[config.mk]
export PLATFORM = ihp-sg13g2
export DESIGN_NAME = alu_op_sequencer
export DESIGN_NICKNAME = d
export VERILOG_FILES = /design/src/rtl/alu_seq_pkg.sv /design/src/rtl/alu_seq_acc.sv /design/src/rtl/alu_op_sequencer.sv
export SDC_FILE = /design/constraint.sdc
export NUM_CORES = 1
export LEC_CHECK = 0
export BUFFER_PORTS_ARGS = -buffer_cell sg13g2_buf_2
export CORE_MARGIN = 20
export CORE_UTILIZATION = 48
export DETAILED_ROUTE_END_ITERATION = 12
export GPL_TIMING_DRIVEN = 0
export PLACE_DENSITY_LB_ADDON = 0.08
export RECOVER_POWER = 50
export SLEW_MARGIN = 20
export SYNTH_ARGS = -nofsm -noshare
export SYNTH_HDL_FRONTEND = slang
export SYNTH_HIERARCHICAL = 1
export SYNTH_SLANG_ARGS = --single-unit
[constraint.sdc]
create_clock -name clk -period 1.11 [get_ports clk]
set_input_delay 0.1665 -clock clk [delete_from_list [all_inputs] [get_ports clk]]
set_output_delay 0.1665 -clock clk [all_outputs]
set_load 0.02 [all_outputs]
[src/rtl/alu_seq_pkg.sv]
// Shared types and constants for the ALU operation sequencer.
// Contents:
//   state_t  : sequencer FSM states (IDLE, ISSUE, RESP)
//   OPER_W   : opcode width forwarded to the ALU
//   DEF_WIDTH: default operand/result width
//   SETTLE_W : settle counter width (covers SETTLE_CYCLES 1..15)
package alu_seq_pkg;

  localparam int unsigned OPER_W    = 3;
  localparam int unsigned DEF_WIDTH = 8;
  localparam int unsigned SETTLE_W  = 4;

  typedef enum logic [1:0] {
    IDLE  = 2'd0,
    ISSUE = 2'd1,
    RESP  = 2'd2
  } state_t;

endpackage

[src/rtl/alu_seq_acc.sv]
// Accumulator and carry-flag register with the ALU operand-a and
// carry-in selection muxes.
// Ports:
//   clk, rst_n  : clock, synchronous active-low reset
//   i_clr       : clear accumulator and carry (also zeroes the values
//                 presented to the muxes in the same cycle)
//   i_load      : load accumulator/carry from i_sum/i_c_out
//   i_sum       : result sum to load
//   i_c_out     : result carry to load
//   i_cmd_a     : command operand a
//   i_cmd_c_in  : command explicit carry-in
//   i_src_acc   : 1 selects accumulator as operand a
//   i_chain     : 1 selects stored carry as carry-in
//   o_a         : selected operand a
//   o_c_in      : selected carry-in
module alu_seq_acc #(
  parameter int unsigned WIDTH = 8
) (
  input  logic             clk,
  input  logic             rst_n,
  input  logic             i_clr,
  input  logic             i_load,
  input  logic [WIDTH-1:0] i_sum,
  input  logic             i_c_out,
  input  logic [WIDTH-1:0] i_cmd_a,
  input  logic             i_cmd_c_in,
  input  logic             i_src_acc,
  input  logic             i_chain,
  output logic [WIDTH-1:0] o_a,
  output logic             o_c_in
);

  logic [WIDTH-1:0] r_acc;
  logic             r_carry;
  logic [WIDTH-1:0] w_acc_eff;
  logic             w_carry_eff;

  always_ff @(posedge clk) begin
    if (!rst_n) begin
      r_acc   <= '0;
      r_carry <= 1'b0;
    end else if (i_clr) begin
      r_acc   <= '0;
      r_carry <= 1'b0;
    end else if (i_load) begin
      r_acc   <= i_sum;
      r_carry <= i_c_out;
    end
  end

  // A clear in the accept cycle must be visible to that same command,
  // so the muxes see the post-clear values rather than the registers.
  always_comb begin
    w_acc_eff   = i_clr ? '0 : r_acc;
    w_carry_eff = i_clr ? 1'b0 : r_carry;
    o_a         = i_src_acc ? w_acc_eff : i_cmd_a;
    o_c_in      = i_chain ? w_carry_eff : i_cmd_c_in;
  end

endmodule

[src/rtl/alu_op_sequencer.sv]
// Sequential initiator for a combinational ALU. Accepts commands over a
// valid/ready handshake, drives registered operands onto the ALU, waits
// SETTLE_CYCLES, captures sum/carry and returns them over a valid/ready
// response channel. An internal accumulator/carry flag supports
// carry-chained multi-byte arithmetic.
// Optional feature macro: ALU_SEQ_ZFLAG_EN adds output rsp_zero
// (captured sum == 0).
// Ports:
//   clk, rst_n            : clock, synchronous active-low reset
//   cmd_valid/cmd_ready   : command handshake
//   cmd_oper, cmd_a, cmd_b, cmd_src_acc, cmd_chain, cmd_c_in : command
//   acc_clr               : clear accumulator/carry (IDLE only)
//   alu_oper/a/b/c_in     : registered ALU inputs
//   alu_sum, alu_c_out    : ALU results
//   rsp_valid/rsp_ready   : response handshake
//   rsp_sum, rsp_c_out    : captured result
//   rsp_zero              : captured zero flag (ALU_SEQ_ZFLAG_EN only)
module alu_op_sequencer
  import alu_seq_pkg::*;
#(
  parameter int unsigned WIDTH         = DEF_WIDTH,
  parameter int unsigned SETTLE_CYCLES = 1
) (
  input  logic              clk,
  input  logic              rst_n,
  input  logic              cmd_valid,
  output logic              cmd_ready,
  input  logic [OPER_W-1:0] cmd_oper,
  input  logic [WIDTH-1:0]  cmd_a,
  input  logic [WIDTH-1:0]  cmd_b,
  input  logic              cmd_src_acc,
  input  logic              cmd_chain,
  input  logic              cmd_c_in,
  input  logic              acc_clr,
  output logic [OPER_W-1:0] alu_oper,
  output logic [WIDTH-1:0]  alu_a,
  output logic [WIDTH-1:0]  alu_b,
  output logic              alu_c_in,
  input  logic [WIDTH-1:0]  alu_sum,
  input  logic              alu_c_out,
  output logic              rsp_valid,
  input  logic              rsp_ready,
  output logic [WIDTH-1:0]  rsp_sum,
`ifdef ALU_SEQ_ZFLAG_EN
  output logic              rsp_zero,
`endif
  output logic              rsp_c_out
);

  localparam logic [SETTLE_W-1:0] CNT_INIT = SETTLE_W'(SETTLE_CYCLES - 1);

  state_t              r_state;
  state_t              w_state_nxt;
  logic [SETTLE_W-1:0] r_cnt;
  logic [OPER_W-1:0]   r_alu_oper;
  logic [WIDTH-1:0]    r_alu_a;
  logic [WIDTH-1:0]    r_alu_b;
  logic                r_alu_c_in;
  logic [WIDTH-1:0]    r_rsp_sum;
  logic                r_rsp_c_out;
  logic                w_accept;
  logic                w_capture;
  logic                w_clr;
  logic [WIDTH-1:0]    w_sel_a;
  logic                w_sel_c_in;

  always_comb begin
    w_state_nxt = r_state;
    cmd_ready   = 1'b0;
    rsp_valid   = 1'b0;
    w_accept    = 1'b0;
    w_capture   = 1'b0;
    w_clr       = 1'b0;
    unique case (r_state)
      IDLE: begin
        cmd_ready = 1'b1;
        w_clr     = acc_clr;
        if (cmd_valid) begin
          w_accept    = 1'b1;
          w_state_nxt = ISSUE;
        end
      end
      ISSUE: begin
        if (r_cnt == '0) begin
          w_capture   = 1'b1;
          w_state_nxt = RESP;
        end
      end
      RESP: begin
        rsp_valid = 1'b1;
        if (rsp_ready) w_state_nxt = IDLE;
      end
      default: w_state_nxt = IDLE;
    endcase
  end

  always_ff @(posedge clk) begin
    if (!rst_n) begin
      r_state <= IDLE;
    end else begin
      r_state <= w_state_nxt;
    end
  end

  always_ff @(posedge clk) begin
    if (!rst_n) begin
      r_cnt       <= '0;
      r_alu_oper  <= '0;
      r_alu_a     <= '0;
      r_alu_b     <= '0;
      r_alu_c_in  <= 1'b0;
      r_rsp_sum   <= '0;
      r_rsp_c_out <= 1'b0;
    end else begin
      if (w_accept) begin
        r_cnt      <= CNT_INIT;
        r_alu_oper <= cmd_oper;
        r_alu_a    <= w_sel_a;
        r_alu_b    <= cmd_b;
        r_alu_c_in <= w_sel_c_in;
      end else if (r_state == ISSUE && r_cnt != '0) begin
        r_cnt <= r_cnt - 1'b1;
      end
      if (w_capture) begin
        r_rsp_sum   <= alu_sum;
        r_rsp_c_out <= alu_c_out;
      end
    end
  end

`ifdef ALU_SEQ_ZFLAG_EN
  logic r_rsp_zero;

  always_ff @(posedge clk) begin
    if (!rst_n) begin
      r_rsp_zero <= 1'b0;
    end else if (w_capture) begin
      r_rsp_zero <= (alu_sum == '0);
    end
  end

  assign rsp_zero = r_rsp_zero;
`endif

  alu_seq_acc #(
    .WIDTH(WIDTH)
  ) u_acc (
    .clk       (clk),
    .rst_n     (rst_n),
    .i_clr     (w_clr),
    .i_load    (w_capture),
    .i_sum     (alu_sum),
    .i_c_out   (alu_c_out),
    .i_cmd_a   (cmd_a),
    .i_cmd_c_in(cmd_c_in),
    .i_src_acc (cmd_src_acc),
    .i_chain   (cmd_chain),
    .o_a       (w_sel_a),
    .o_c_in    (w_sel_c_in)
  );

  assign alu_oper  = r_alu_oper;
  assign alu_a     = r_alu_a;
  assign alu_b     = r_alu_b;
  assign alu_c_in  = r_alu_c_in;
  assign rsp_sum   = r_rsp_sum;
  assign rsp_c_out = r_rsp_c_out;

endmodule

[ihp-sg13g2_excerpts/config.mk]
# Some lines of ihp-sg13g2/config.mk
# A value set with ?= is a default, which the design's own settings replace.
export DONT_USE_CELLS += \
sg13g2_lgcp_1 \
sg13g2_sighold \
sg13g2_slgcp_1 \
sg13g2_dfrbp_2
export CORE_MARGIN ?= 17.5
export PLACE_DENSITY ?= 0.65
export MIN_ROUTING_LAYER    ?= Metal2
export MAX_ROUTING_LAYER    ?= Metal5
[ihp-sg13g2_excerpts/tech.lef]
# Some lines of ihp-sg13g2/lef/sg13g2_tech.lef
LAYER Metal2
  TYPE ROUTING ;
  DIRECTION VERTICAL ;
  PITCH 0.48 ;
  WIDTH 0.20 ;
END Metal2
LAYER Metal3
  TYPE ROUTING ;
  DIRECTION HORIZONTAL ;
  PITCH 0.42 ;
  WIDTH 0.20 ;
END Metal3
LAYER Metal4
  TYPE ROUTING ;
  DIRECTION VERTICAL ;
  PITCH 0.48 ;
  WIDTH 0.20 ;
END Metal4
LAYER Metal5
  TYPE ROUTING ;
  DIRECTION HORIZONTAL ;
  PITCH 0.42 ;
  WIDTH 0.20 ;
END Metal5
# Some lines of ihp-sg13g2/lef/sg13g2_stdcell.lef
SITE CoreSite
  CLASS CORE ;
  SIZE 0.48 BY 3.78 ;
END CoreSite
[ihp-sg13g2_excerpts/setRC.tcl]
# Some lines of ihp-sg13g2/setRC.tcl
# kohm/um and pF/um, for estimates until the routed wires are extracted.
set_layer_rc -layer Metal2 -resistance 2.53519E-03 -capacitance 1.69121E-04
set_layer_rc -layer Metal3 -resistance 1.54329E-03 -capacitance 1.82832E-04
set_layer_rc -layer Metal4 -resistance 6.31424E-04 -capacitance 1.66454E-04
set_layer_rc -layer Metal5 -resistance 6.84051E-04 -capacitance 8.57431E-05
set_wire_rc -signal -resistance 2.07259E-03 -capacitance 1.73072E-04
set_wire_rc -clock -resistance 2.48603E-03 -capacitance 1.44812E-04
[ihp-sg13g2_excerpts/cells.lib]
/* Excerpt of the cell library that the flow read, with its values unchanged. It holds, for a
   selection of cell families, the type with the most instances after synthesis of run 1. It also
   covers part of the worst setup path after synthesis of run 1. Some of that path's arcs have their
   delay table, with only the index points near the path's slews and loads. Everything else is left
   out. */
/* ihp-sg13g2/lib/sg13g2_stdcell_typ_1p20V_25C.lib */
library (sg13g2_stdcell_typ_1p20V_25C) {
  delay_model : table_lookup;
  capacitive_load_unit (1,pf);
  leakage_power_unit : "1pW";
  time_unit : "1ns";
  voltage_unit : "1V";
  nom_temperature : 25;
  nom_voltage : 1.2;
  operating_conditions (sg13g2_stdcell_typ_1p20V_25C) {
    process : 1;
    temperature : 25;
    voltage : 1.2;
  }
  lu_table_template (TIMING_DELAY_7x7ds1) {
    variable_1 : input_net_transition;
    variable_2 : total_output_net_capacitance;
  }
  cell (sg13g2_a21oi_1) {
    area : 9.072;
    cell_leakage_power : 114.477;
    pin (Y) {
      direction : "output";
      function : "!((A1*A2)+B1)";
      max_capacitance : 0.3;
      timing () {
        related_pin : "A1";
        timing_sense : negative_unate;
        timing_type : combinational;
        cell_fall (TIMING_DELAY_7x7ds1) {
          index_1 ("0.0186, 0.0966");
          index_2 ("0.001, 0.0234, 0.039");
          values ( \
            "0.0394872, 0.134277, 0.198303", \
            "0.0686326, 0.176287, 0.240891" \
          );
        }
      }
    }
    pin (A1) {
      direction : "input";
      capacitance : 0.00301392;
      rise_capacitance : 0.00298592;
      fall_capacitance : 0.00304192;
    }
    pin (A2) {
      direction : "input";
      capacitance : 0.00304949;
      rise_capacitance : 0.00309582;
      fall_capacitance : 0.00300316;
    }
    pin (B1) {
      direction : "input";
      capacitance : 0.00287829;
      rise_capacitance : 0.0029488;
      fall_capacitance : 0.00280779;
    }
  }
  cell (sg13g2_and2_1) {
    area : 9.072;
    pin (X) {
      direction : "output";
      function : "(A*B)";
      max_capacitance : 0.3;
      timing () {
        related_pin : "B";
        timing_sense : positive_unate;
        timing_type : combinational;
        cell_rise (TIMING_DELAY_7x7ds1) {
          index_1 ("0.0186, 0.0966");
          index_2 ("0.001, 0.0234");
          values ( \
            "0.0708644, 0.139707", \
            "0.101782, 0.171414" \
          );
        }
      }
    }
    pin (A) {
      direction : "input";
      capacitance : 0.00254256;
      rise_capacitance : 0.00254437;
      fall_capacitance : 0.00254074;
    }
    pin (B) {
      direction : "input";
      capacitance : 0.00253612;
      rise_capacitance : 0.0025895;
      fall_capacitance : 0.00248274;
    }
  }
  cell (sg13g2_dfrbpq_1) {
    area : 48.9888;
    cell_leakage_power : 510.516;
    pin (Q) {
      direction : "output";
      function : "IQ";
      max_capacitance : 0.3;
      timing () {
        related_pin : "CLK";
        timing_sense : non_unate;
        timing_type : rising_edge;
        cell_fall (TIMING_DELAY_7x7ds1) {
          index_1 ("0.0186, 0.0966");
          index_2 ("0.0234, 0.039");
          values ( \
            "0.209118, 0.243731", \
            "0.246853, 0.281603" \
          );
        }
      }
    }
    pin (CLK) {
      direction : "input";
      capacitance : 0.00276968;
      rise_capacitance : 0.00296935;
      fall_capacitance : 0.00253673;
    }
    pin (D) {
      direction : "input";
      capacitance : 0.00141962;
      rise_capacitance : 0.00140953;
      fall_capacitance : 0.00142972;
    }
    pin (RESET_B) {
      direction : "input";
      capacitance : 0.00508666;
      rise_capacitance : 0.00509659;
      fall_capacitance : 0.00507838;
    }
    ff (IQ,IQN) {
      clear : "RESET_B'";
      clocked_on : "CLK";
      next_state : "D";
    }
  }
  cell (sg13g2_inv_2) {
    area : 7.2576;
    pin (Y) {
      direction : "output";
      function : "!(A)";
      max_capacitance : 0.6;
      timing () {
        related_pin : "A";
        timing_sense : negative_unate;
        timing_type : combinational;
        cell_rise (TIMING_DELAY_7x7ds1) {
          index_1 ("0.0186, 0.0966");
          index_2 ("0.001, 0.0468");
          values ( \
            "0.0178818, 0.0843021", \
            "0.0336635, 0.126716" \
          );
        }
      }
    }
    pin (A) {
      direction : "input";
      capacitance : 0.00567488;
      rise_capacitance : 0.0057764;
      fall_capacitance : 0.00557335;
    }
  }
  cell (sg13g2_nand3_1) {
    area : 9.072;
    cell_leakage_power : 87.1848;
    pin (Y) {
      direction : "output";
      function : "!(A*B*C)";
      max_capacitance : 0.3;
    }
    pin (A) {
      direction : "input";
      capacitance : 0.00287977;
      rise_capacitance : 0.00291574;
      fall_capacitance : 0.0028438;
    }
    pin (B) {
      direction : "input";
      capacitance : 0.00300949;
      rise_capacitance : 0.00311491;
      fall_capacitance : 0.00290407;
    }
    pin (C) {
      direction : "input";
      capacitance : 0.00297917;
      rise_capacitance : 0.00310025;
      fall_capacitance : 0.00285809;
    }
  }
  cell (sg13g2_o21ai_1) {
    area : 9.072;
    cell_leakage_power : 126.64;
    pin (Y) {
      direction : "output";
      function : "!((A1+A2)*B1)";
      max_capacitance : 0.3;
    }
    pin (A1) {
      direction : "input";
      capacitance : 0.00337155;
      rise_capacitance : 0.00346418;
      fall_capacitance : 0.00327892;
    }
    pin (A2) {
      direction : "input";
      capacitance : 0.0033406;
      rise_capacitance : 0.00352754;
      fall_capacitance : 0.00315366;
    }
    pin (B1) {
      direction : "input";
      capacitance : 0.00320963;
      rise_capacitance : 0.00329962;
      fall_capacitance : 0.00311964;
    }
  }
}
# Word-level counts from Yosys, hierarchy flattened
# Cells that the tools add are included.
dict set report totals {
  regBits 44
  out_inout_bits 31
  elab_cells 39
}
dict set report op_classes {
  addsub 1
  n_eq_ne 5
  mux 15
  bitwise 1
  reduce_logical 7
}
# op n
set op_table {}
lappend op_table {{$mux 8} 2}
lappend op_table {{$mux 1} 9}
lappend op_table {{$mux 2} 3}
lappend op_table {{$ne 2x2->1 const B} 3}
lappend op_table {{$pmux 2 s3} 1}
lappend op_table {{$logic_not 4->1} 1}
lappend op_table {{$reduce_bool 4->1} 1}
lappend op_table {{$reduce_or 2->1} 2}
lappend op_table {{$sub 4x1->4 const B} 1}
lappend op_table {{$reduce_and 3->1} 1}
lappend op_table {{$eq 2x1->1 const B} 1}
lappend op_table {{$eq 2x2->1 const B} 1}
lappend op_table {{$logic_not 2->1} 1}
lappend op_table {{$logic_and 1x1->1} 1}
lappend op_table {{$not 1->1} 1}

# Depth between registers and ports, before layout
# Gate-level depths: netlist of run 1.
dict set report logic_depth {
  word_depth 4
  ltp_mapped 10
  mapped_depth_nobuf 7
}

# Modules after synthesis
# The synthesis of run 1 kept the hierarchy.
# module instances cells_per_inst area_each_um2 seq_area_each_um2
set by_module_without_submodules {}
lappend by_module_without_submodules {alu_op_sequencer 1 168 3028.2 1714.6}
lappend by_module_without_submodules {alu_seq_acc 1 67 963.4 440.9}

# Worst setup path before layout of run 1
# OpenSTA, ideal clock, no wires.
dict set report synth_path {
  path_type {reg2reg}
  startpoint {reg r_state[1]}
  endpoint {reg r_alu_c_in, in the netlist alu_c_in}
  arrival_time_ns 0.996
  required_time_ns 0.984
  setup_slack_ns -0.012
  path_stages_with_launch 11
  n_path_buf 3
  path_cell_list {dfrbpq_1 or2_2 buf_2 inv_2 buf_8 and2_1 buf_8 nor2b_1 mux2_1 nand3_1 a21oi_1}
}
dict set report synth_via {
  elab_chain_cells 4
  elab_cells_between_ends 5
  cone_classes {4 x mux; 1 x reduce/logical}
}
# element line
set synth_lines {}
lappend synth_lines {{start: declaration} alu_op_sequencer.sv:52} ;# state_t r_state;
lappend synth_lines {{start signal: assignment} alu_op_sequencer.sv:101} ;# r_state <= w_state_nxt;
lappend synth_lines {{$logic_not 2->1} alu_op_sequencer.sv:74} ;# unique case (r_state)
lappend synth_lines {{$mux 1} alu_op_sequencer.sv:74}
lappend synth_lines {{named net w_clr} alu_op_sequencer.sv:63} ;# logic w_clr;
lappend synth_lines {{$mux 1} alu_seq_acc.sv:55} ;# w_carry_eff = i_clr ? 1'b0 : r_carry;
lappend synth_lines {{$mux 1} alu_seq_acc.sv:57} ;# o_c_in = i_chain ? w_carry_eff : i_cmd_c_in;
lappend synth_lines {{named net w_sel_c_in} alu_op_sequencer.sv:65} ;# logic w_sel_c_in;
lappend synth_lines {{end signal: assignment} alu_op_sequencer.sv:120} ;# r_alu_c_in <= w_sel_c_in;
lappend synth_lines {{end: declaration} alu_op_sequencer.sv:58} ;# logic r_alu_c_in;
# The timed path passes the listed nets, and every way through them passes these cells.
# A chain may end at the register's enable or synchronous reset.

# Final worst setup path of run 1
dict set report layout_path {
  startpoint {reg r_cnt[3]}
  endpoint {reg u_acc.r_acc[0]}
}
dict set report layout_via {
  elab_chain_cells 3
}
# element line
set layout_lines {}
lappend layout_lines {{start: declaration} alu_op_sequencer.sv:54} ;# logic [SETTLE_W-1:0] r_cnt;
lappend layout_lines {{start signal: assignment} alu_op_sequencer.sv:122} ;# r_cnt <= r_cnt - 1'b1;
lappend layout_lines {{$logic_not 4->1} alu_op_sequencer.sv:84} ;# if (r_cnt == '0) begin
lappend layout_lines {{$mux 1} alu_op_sequencer.sv:84}
lappend layout_lines {{$mux 1} alu_op_sequencer.sv:74}
lappend layout_lines {{named net w_capture} alu_op_sequencer.sv:62} ;# logic w_capture;
lappend layout_lines {{end signal: assignment} alu_seq_acc.sv:46} ;# r_acc <= i_sum;
lappend layout_lines {{end: declaration} alu_seq_acc.sv:33} ;# logic [WIDTH-1:0] r_acc;
# The timed path passes the listed nets, and every way through them passes these cells.

# Use of the excerpt's cells after synthesis of run 1
# lib_cell n total_area_um2
set synth_cells_by_type {}
lappend synth_cells_by_type {dfrbpq_1 44 2155.5}
lappend synth_cells_by_type {a21oi_1 33 299.4}
lappend synth_cells_by_type {o21ai_1 31 281.2}
lappend synth_cells_by_type {nand3_1 21 190.5}
lappend synth_cells_by_type {and2_1 20 181.4}
lappend synth_cells_by_type {inv_2 1 7.3}
lappend synth_cells_by_type {{types not in the excerpt (22)} 85 876.4}
lappend synth_cells_by_type {total 235 3991.7}

# Worst setup path after synthesis of run 1, arc by arc
# OpenSTA, ideal clock, no wires.
dict set report synth_launch {
  path_type {reg2reg}
  launch_clk_at_ns 0.0000
}
# lib_cell pins edge_in_out in_slew_ns fanout load_pF arc_delay_ns
set synth_path_arcs {}
lappend synth_path_arcs {dfrbpq_1 CLK->Q rise->fall 0.0000 9 0.0252 0.2040}
lappend synth_path_arcs {or2_2 A->X fall->fall 0.0839 1 0.0026 0.1490}
lappend synth_path_arcs {buf_2 A->X fall->fall 0.0328 4 0.0139 0.0850}
lappend synth_path_arcs {inv_2 A->Y fall->rise 0.0348 4 0.0236 0.0567}
lappend synth_path_arcs {buf_8 A->X rise->rise 0.0570 10 0.0474 0.0928}
lappend synth_path_arcs {and2_1 B->X rise->rise 0.0383 1 0.0087 0.1024}
lappend synth_path_arcs {buf_8 A->X rise->rise 0.0488 10 0.0329 0.0831}
lappend synth_path_arcs {nor2b_1 A->Y rise->fall 0.0311 1 0.0028 0.0298}
lappend synth_path_arcs {mux2_1 A1->X fall->fall 0.0235 1 0.0028 0.1052}
lappend synth_path_arcs {nand3_1 A->Y fall->rise 0.0349 1 0.0030 0.0366}
lappend synth_path_arcs {a21oi_1 A1->Y rise->fall 0.0449 1 0.0014 0.0512}
dict set report synth_path_end {
  arrival_time_ns 0.9958
  required_time_ns 0.9840
  setup_slack_ns -0.0117
}

==> results of run 1 <==
==> worst reg2reg max path, stage by stage (launching register included) <==
cell and delay [ps]:
dfrbpq_2 200, nor3_2 100, nand3b_1 120, buf_2 110
inv_4 40, buf_16 70, buf_16 70, buf_8 70
buf_16 70, nand2b_1 70, a21oi_2 60
==> worst max path at each step <==
stage	from	end	cells after the start
4_1_cts	r_state[0]$_SDFFE_PN0P_	alu_c_in$_SDFFE_PN0P_	12
5_1_grt	r_state[0]$_SDFFE_PN0P_	alu_c_in$_SDFFE_PN0P_	10
3_3_place_gp	r_state[1]$_SDFFE_PN0P_	alu_c_in$_SDFFE_PN0P_	10
3_5_place_dp	r_state[1]$_SDFFE_PN0P_	u_acc/r_acc[6]$_SDFFE_PP0P_	12
6_report	r_cnt[3]$_SDFFE_PP0P_	u_acc/r_acc[0]$_SDFFE_PP0P_	10
2_1_floorplan	r_state[1]$_SDFFE_PN0P_	alu_c_in$_SDFFE_PN0P_	10
==> layer usage <==
layer | up-vias | GRT usage [%]
Metal1 | 1134 | -
Metal2 | 919 | 20.7
Metal3 | 50 | 9.96
Metal4 | 0 | 0.190
Metal5 | - | 0
==> per-stage QoR <==
stage,worst slack [ps],total power [µW]
3_5_place_dp,-645,2780
5_1_grt,-31.9,3670
6_report,26.0,3550
3_3_place_gp,-75.6,2740
4_1_cts,-78.4,3560
2_1_floorplan,14.3,2590
==> cell families after synthesis <==
family | Yosys count | synth area share, %
and+or+nand+nor | 92 | 20.8
buffers and inverters | 22 | 5.41
AOI/OAI and AO/OA | 65 | 14.9
DFF | 44 | 54.0
muxes | 10 | 4.55
other | 2 | 0.364
==> power by group through the flow <==
stage	sequential, µW	clock, µW	combinational [µW]
3_3_place_gp	2300	0	443
2_1_floorplan	2330	0	258
6_report	2270	664	609
3_5_place_dp	2300	0	478
5_1_grt	2280	735	657
4_1_cts	2270	688	599
==> cell type report <==
| class | count | area [µm²] | area share [%] |
|---|---|---|---|
| Clock buffer | 9 | 131 | 2.32 |
| Buffer | 14 | 158 | 2.80 |
| Sequential cell | 44 | 2160 | 38.5 |
| Tie cell | 44 | 319 | 5.67 |
| Clock inverter | 4 | 21.8 | 0.387 |
| Multi-Input combinational cell | 167 | 1680 | 29.8 |
| Inverter | 6 | 43.5 | 0.774 |
| Timing Repair Buffer | 116 | 1110 | 19.8 |
==> synth_stat cells, drive strengths merged (3+ instances only) <==
master	number	area share, %
a21oi	33	7.5
nand2	17	3.1
dfrbpq	44	54
nor2b	3	0.77
mux2	10	4.5
o21ai	31	7.0
nand3	21	4.8
buf	16	4.4
inv	6	1.0
and2	20	4.5
nand2b	20	4.7
==> state kept, by name (all words and copies together), names as in the netlist <==
name	flops
u_acc/r_carry	1
alu_b	8
r_cnt	4
alu_c_in	1
u_acc/r_acc	8
rsp_c_out	1
alu_oper	3
rsp_sum	8
r_state	2
alu_a	8
==> repair_timing <==
item / CTS / global route
setup buffers: 31 / 10
pin swaps: 14 / 6
resized for setup: 42 / 16
endpoints found under the setup margin: 37 / 29
==> cell usage in the layout, fill, tap and decap left out, drive strengths merged, types with 2 or more instances in the layout <==
cell type	count
a21oi	33
and2	20
buf	139
dfrbpq	44
inv	10
mux2	10
nand2	17
nand2b	20
nand3	21
nor2	2
nor2b	3
nor3	2
nor4	2
o21ai	31
or2	2
tiehi	44
==> reports/results.txt, run 1 <==
Die W: 131 µm
Sink Count: 44
worst min path class: in -> reg
Crit Path Class: reg -> reg
final setup violating endpoints: 0
combinational share of power: 17.2%
Hold Startpoint: alu_sum[5]
Post-Syn Area: 3990 µm²
CP required: 1220 ps
DR pass1 iterations: 4
P_int: 2860 µW
Slew headroom: 92.3%
Metal4 routed WL: 272 µm
CP endpoint kind: register
Sw Share: 19.3%
worst r2r path cells: 10
initial antenna violation count: 0
dpl cells: 362
DIE AREA: 17200 µm²
Iter 0 DRT Violations: 99
FF+latch count, synth: 44
setup TNS: 0 ps
largest net degree at the start of global routing: 9
clock latency on the worst-skew pair: 230 ps
total of max-cap violations: 0
detailed-routing wirelength on Metal2: 5350 µm
Cell variety after synth: 28
ratio of cells with drive above 1 in the final layout: 23.0%
most used cell along the critical path: buf_16
Yosys warning count: 4
final worst path period share: 97.7%
Layout Cells excl Fill: 404
clock slew at reported path FFs: 50 ps
pins over their fanout limit: 0
grt ovf: 0
final hold violation count: 0
Max FO, Critical Path: 8
total track usage: 7.37%
hold_buf cts: 0
final instance area: 5630 µm²
Clock Skews: 3.13 ps
DR WL/cell: 22.8 µm
diode count: 0
Post-Syn Instances: 235
tapcell count: 0
final RePlAce weighted congestion: 0.492
Avg Inst Size Synth: 17.0 µm²
FF-to-FF End: u_acc/r_acc[0]$_SDFFE_PP0P_
worst-case clock buffer depth: 2
CP Cell Sequence: nor3_2 -> nand3b_1 -> buf_2 -> inv_4 -> buf_16 -> buf_16 -> buf_8 -> buf_16 -> nand2b_1 -> a21oi_2
Slowest cell on crit path: dfrbpq_2
core area: 7890 µm²
Primary FF master, synth: dfrbpq_1
Routed WL: 9210 µm
FP Rows: 23
first-pass GRT wire length: 14000 µm
# H-tree levels: 3
Final HPWL DP: 6790 µm
launch point of the worst reg-to-reg path: r_cnt[3]$_SDFFE_PP0P_
Sequential Power Share: 64.1%
Worst Path Buf+Inv: 6
post-synthesis sequential area ratio: 54.0%
Hold EP: u_acc/r_acc[5]$_SDFFE_PP0P_
reg-to-reg setup timing slack: 30 ps
cts bufs inserted: 9
clock root cell: buf_4
Pleak: 0.169 µW
Worst path top cell family by delay: buffers and inverters
arrival time of the worst setup path: 1200 ps
final core occ: 71.4%
I/O pin count: 67
final net count: 438
critical path's largest stage delay: 200 ps
TritonCTS clock tree: done
Worst setup SP type: register
Initial Util: 50.6%
die height: 131 µm
Detail Route Metal3 WL: 3590 µm
worst hold slack: 109 ps
setup repair after global routing missed its margin: yes
Slew @ Worst Pin: 193 ps
fmax: 0.923 GHz
filler cell count: 421
P per Cell Area: 630 nW/µm²
via count: 2103
Routed Antenna Nets: 0
number of global-route vias before repair: 2222
Syn-to-layout area delta: 41.0%
top routing layer in use: Metal4
fin crit period: 1080 ps
residual DRC count: 0
Switch Pwr: 686 µW
max-slew violation count: 0
Clk pwr share: 18.7%
number of input and output port buffers inserted: 66
vias per cell: 5.21
status: completed
DP Area: 5030 µm²
Hold Crit Depth: 3
Worst VDD drop: 5.03 mV
Power figures use the tool's default switching activity.
==> inputs of run 2 (changes only) <==
--- a/config.mk
+++ b/config.mk
@@ -6,8 +6,10 @@
 export NUM_CORES = 1
 export LEC_CHECK = 0
 export BUFFER_PORTS_ARGS = -buffer_cell sg13g2_buf_2
+export CELL_PAD_IN_SITES_DETAIL_PLACEMENT = 1
+export CELL_PAD_IN_SITES_GLOBAL_PLACEMENT = 2
 export CORE_MARGIN = 20
-export CORE_UTILIZATION = 48
+export CORE_UTILIZATION = 31
 export DETAILED_ROUTE_END_ITERATION = 12
 export GPL_TIMING_DRIVEN = 0
 export PLACE_DENSITY_LB_ADDON = 0.08
==> run 2 against run 1 <==
Net effect: critical endpoint is now cmd_ready; total power rose by 1.1%; via count fell by 0.19%; sequential cell count did not move; the flow now finishes with violations (setup timing); highest routed layer unchanged; cell count rose by 1.2%.
==> reports/results.txt, run 2 (synthesis results as in run 1) <==
status: complete, but fails checks
failing checks: setup timing
final hold violation count: 0
Worst Path Buf+Inv: 6
vias per cell: 5.13
Power Total: 3590 µW
# H-tree levels: 3
CP endpoint kind: primary output
final worst slack: -34.1 ps
DIE AREA: 23600 µm²
TritonCTS clock tree: done
Final HPWL DP: 7400 µm
die height: 153 µm
Crit Path Class: reg -> out
arrival time of the worst setup path: 980 ps
P per Cell Area: 629 nW/µm²
Syn-to-layout area delta: 42.9%
cts bufs inserted: 9
pins over their fanout limit: 0
reg-to-reg setup timing slack: -20 ps
worst-case clock buffer depth: 2
final RePlAce weighted congestion: 0.492
Die W: 153 µm
area of the multi-input gates: 1690 µm²
CP Cell Sequence: buf_8 -> or2_2 -> inv_4 -> buf_8 -> buf_1 -> buf_8 -> buf_8
DR pass1 iterations: 4
max-slew violation count: 0
clock slew at reported path FFs: 50 ps
initial antenna violation count: 0
Slowest cell on crit path: dfrbpq_2
DR WL/cell: 24.7 µm
Slew @ Worst Pin: 200 ps
total track usage: 6.00%
I/O pin count: 67
ratio of cells with drive above 1 in the final layout: 25.2%
FP Rows: 29
total of max-cap violations: 0
commonest cells after routing, fill and taps aside: buf_1 (70), buf_2 (50), tiehi (44)
launch point of the worst reg-to-reg path: r_state[1]$_SDFFE_PN0P_
Initial Util: 32.1%
CP Depth: 7
setup repair after global routing missed its margin: yes
Clock Skews: 7.27 ps
Worst setup SP type: register
critical path's largest stage delay: 200 ps
Sink Count: 44
filler cell count: 901
Setup crit end: cmd_ready
clock latency on the worst-skew pair: 230 ps
FF-to-FF End: alu_c_in$_SDFFE_PN0P_
number of global-route vias before repair: 2393
Worst VDD drop: 8.07 mV
final worst path period share: 103%
Pleak: 0.411 µW
CP startpoint: r_state[1]$_SDFFE_PN0P_
most common cell after layout, fill and taps aside: buf_1
final net count: 443
tapcell count: 0
Worst path top cell family by delay: buffers and inverters
Slew headroom: 92.0%
fin crit period: 1140 ps
Routed WL: 10100 µm
worst min path class: in -> reg
DP Area: 5040 µm²
first-pass GRT wire length: 15800 µm
clock root cell: buf_4
most used cell along the critical path: buf_8
via count: 2099
worst r2r path cells: 11
largest net degree at the start of global routing: 9
residual DRC count: 0
Iter 0 DRT Violations: 83
number of input and output port buffers inserted: 66
final setup violating endpoints: 9
setup TNS: -86.1 ps
fmax: 0.874 GHz
register area: 2160 µm²
hold_buf cts: 0
Max FO, Critical Path: 4
diode count: 0
grt ovf: 0
CP required: 940 ps
core area: 12400 µm²
final instance area: 5700 µm²
Routed Antenna Nets: 0
## run 2: report_power, final
part / switching (µW) / internal [µW]
clock network: 370 / 309
registers: 25.3 / 2250
logic: 316 / 319
## run 2: how the worst min path moves through the flow
stage	start	endpoint	cells after the start
finish	cmd_b[3]	alu_b[3]$_SDFFE_PN0P_	3
global route	alu_c_out	u_acc/r_carry$_SDFFE_PP0P_	3
CTS	alu_sum[6]	u_acc/r_acc[6]$_SDFFE_PP0P_	3
detailed placement	r_state[1]$_SDFFE_PN0P_	r_state[0]$_SDFFE_PN0P_	1
global placement	alu_oper[1]$_SDFFE_PN0P_	alu_oper[1]$_SDFFE_PN0P_	2
floorplan	alu_sum[1]	u_acc/r_acc[1]$_SDFFE_PP0P_	2
## run 2: worst reg2reg max path, stage by stage, from the launching register on
cell      delay (ps)
dfrbpq_2         200
buf_8             80
or2_2            150
inv_4             40
buf_8             70
buf_16            60
and2_2           100
buf_8             80
nor2b_2           30
mux2_1           110
nand3_1           40
a21oi_1           60
## run 2: what timing repair did
action	in CTS	in global routing
setup endpoints to repair	37	38
resized for setup	41	19
endpoints found under the hold margin	0	0
pin swaps	10	21
setup buffers	40	15
## run 2: stage by stage
step / setup slack (ps) / util (%) / instances / hold slack [ps]
detailed placement: -704 / 40.6 / 363 / 249
floorplan: 14.3 / - / 277 / 269
finish: -34.1 / 45.9 / 409 / 108
global route: -95.1 / 45.9 / 409 / 90.1
CTS: -40.1 / 45.6 / 411 / 96.5
global placement: -113 / 39.4 / 343 / 292
## run 2: cell type report
type	instances	area share [%]
Multi-Input combinational cell	167	29.7
Sequential cell	44	37.9
Buffer	14	2.77
Clock inverter	4	0.382
Clock buffer	9	2.29
Timing Repair Buffer	121	20.6
Tie cell	44	5.60
Inverter	6	0.763
## run 2: routing by layer
metal | track usage (%) | share of wire (%) | vias to the layer above | wire (µm)
Metal3 | 9.10 | 43 | 10 | 4380
Metal1 | - | - | 1142 | -
Metal4 | 0 | 0.49 | 0 | 50
Metal5 | 0 | 0 | - | 0
Metal2 | 15.7 | 56 | 947 | 5680
==> inputs of run 3 (changes only) <==
--- a/config.mk
+++ b/config.mk
@@ -6,6 +6,7 @@
 export NUM_CORES = 1
 export LEC_CHECK = 0
 export BUFFER_PORTS_ARGS = -buffer_cell sg13g2_buf_2
+export CAP_MARGIN = 10
 export CELL_PAD_IN_SITES_DETAIL_PLACEMENT = 1
 export CELL_PAD_IN_SITES_GLOBAL_PLACEMENT = 2
 export CORE_MARGIN = 20
@@ -19,3 +20,4 @@
 export SYNTH_HDL_FRONTEND = slang
 export SYNTH_HIERARCHICAL = 1
 export SYNTH_SLANG_ARGS = --single-unit
+export TNS_END_PERCENT = 10
==> run 3 against run 2 <==
Net effect: sequential share of layout area up 0.19 points; final area shrank 0.51%; register-to-register slack barely moved; the flow still finishes with violations (setup timing); first-iteration DRC count up 6.0%; via count down 1.3%; sequential cell count unchanged; sequential power barely moved.
==> reports/results.txt, run 3 (synthesis results as in run 1) <==
CP Cell Sequence: buf_8 -> or2_2 -> inv_4 -> buf_8 -> buf_16 -> and2_2 -> buf_8 -> nor2b_2 -> mux2_1 -> nand3_1 -> a21oi_1
total of max-cap violations: 0
Initial Util: 32.1%
worst r2r path cells: 11
final worst path period share: 102%
Slowest cell on crit path: dfrbpq_2
Worst Path Buf+Inv: 5
fmax: 0.884 GHz
DR pass1 iterations: 4
worst hold slack: 107 ps
DR WL/cell: 24.7 µm
GRT busiest layer: Metal2
worst-case clock buffer depth: 2
Switch Pwr: 707 µW
most used cell along the critical path: buf_8
ratio of cells with drive above 1 in the final layout: 24.9%
final net count: 443
Routed Antenna Nets: 0
status: complete, but fails checks
CP endpoint kind: register
total track usage: 6.02%
tapcell count: 0
FF-to-FF End: alu_c_in$_SDFFE_PN0P_
# H-tree levels: 3
number of input and output port buffers inserted: 66
final worst slack: -20.6 ps
setup repair after global routing missed its margin: yes
cts bufs inserted: 9
Worst path top cell family by delay: buffers and inverters
via count: 2071
Iter 0 DRT Violations: 88
first-pass GRT wire length: 15800 µm
clock latency on the worst-skew pair: 230 ps
final setup violating endpoints: 5
Routed WL: 10100 µm
Layout Cells excl Fill: 409
Pleak: 0.411 µW
residual DRC count: 0
Clk pwr share: 19.0%
TritonCTS clock tree: done
Clock Skews: 4.77 ps
DIE AREA: 23600 µm²
Sequential Power Share: 63.6%
max-slew violation count: 0
CP startpoint: r_state[1]$_SDFFE_PN0P_
Detail Route Metal3 WL: 4370 µm
Final HPWL DP: 7400 µm
diode count: 0
Sw Share: 19.8%
critical path's largest stage delay: 200 ps
filler cell count: 904
Crit Path Class: reg -> reg
Max FO, Critical Path: 8
largest net degree at the start of global routing: 9
final hold violation count: 0
P_int: 2860 µW
core area: 12400 µm²
GR Layer Usage Metal3: 9.11%
P per Cell Area: 629 nW/µm²
Metal2 Usage GRT: 15.8%
Slew headroom: 91.9%
clock slew at reported path FFs: 50 ps
Worst VDD drop: 7.74 mV
Worst setup SP type: register
Hold EP: alu_b[3]$_SDFFE_PN0P_
worst min path class: in -> reg
Die W: 153 µm
arrival time of the worst setup path: 1240 ps
vias per cell: 5.06
combinational share of power: 17.3%
die height: 153 µm
initial antenna violation count: 0
hold_buf cts: 0
commonest cells after routing, fill and taps aside: buf_1 (69), buf_2 (53), tiehi (44)
Slew @ Worst Pin: 203 ps
reg-to-reg setup timing slack: -20 ps
Sink Count: 44
detailed-routing wirelength on Metal2: 5690 µm
Syn-to-layout area delta: 42.2%
most common cell after layout, fill and taps aside: buf_1
Hold Startpoint: cmd_b[3]
number of global-route vias before repair: 2394
CP required: 1220 ps
pins over their fanout limit: 0
dpl cells: 363
final RePlAce weighted congestion: 0.492
fin crit period: 1130 ps
grt ovf: 0
failing checks: setup timing
Hold Crit Depth: 3
Metal4 Resource Use GR: 0%
Metal4 routed WL: 43 µm
clock root cell: buf_4
I/O pin count: 67
launch point of the worst reg-to-reg path: r_state[1]$_SDFFE_PN0P_
FP Rows: 29
-- run 3: timing repair --
item / CTS / global route
setup endpoints to repair: 37 / 39
gates resized for setup: 37 / 17
setup buffers: 40 / 14
pin swaps: 11 / 11
-- run 3: worst max path at each step --
stage                                  endpoint  slack (ps)  depth (start not counted)
floorplan                 alu_c_in$_SDFFE_PN0P_          10                         10
global placement          alu_c_in$_SDFFE_PN0P_        -110                         10
detailed placement  u_acc/r_acc[2]$_SDFFE_PP0P_        -700                         12
CTS                       alu_c_in$_SDFFE_PN0P_         -40                         11
global route              alu_c_in$_SDFFE_PN0P_         -90                         11
finish                    alu_c_in$_SDFFE_PN0P_         -20                         11
-- run 3: area by class of cell --
cell class              count  area (µm²)  area share [%]
tie cells                  44         319            5.63
clock buffers               9         131            2.30
repair buffers            121        1160            20.4
plain buffers              14         158            2.78
multi-input cells         167        1680            29.6
flip-flops and latches     44        2160            38.1
clock inverters             4        21.8           0.384
inverters                   6        43.5           0.767
-- run 3: per-stage QoR --
step	utilization (%)	TNS [ps]	worst slack (ps)	total power [µW]	area (µm²)
2_1_floorplan	-	0	14.3	2590	4300
3_3_place_gp	39.4	-1390	-113	2760	4900
3_5_place_dp	40.6	-12970	-704	2790	5040
4_1_cts	45.5	-174	-38.9	3600	5650
5_1_grt	45.7	-1160	-90.2	3730	5680
6_report	45.7	-34.6	-20.6	3570	5680
-- run 3: worst min-delay path: cells and delay by family --
kind	cells	cell delay (ps)
buffers and inverters	1	60
and+or+nand+nor	1	30
AOI/OAI and AO/OA	1	50
-- run 3: power by group through the flow --
| stage | Combinational, µW | Clock, µW | Sequential (µW) |
|---|---|---|---|
| after global placement | 458 | 0 | 2300 |
| final | 619 | 680 | 2270 |
| after detailed placement | 492 | 0 | 2300 |
| after global routing | 683 | 768 | 2280 |
| after floorplan | 258 | 0 | 2330 |
| after CTS | 618 | 712 | 2270 |
-- run 3: metal layers --
metal,vias to the layer above,part of all wire (%)
Metal5,-,0
Metal4,0,0.43
Metal3,8,43
Metal2,920,56
Metal1,1143,-
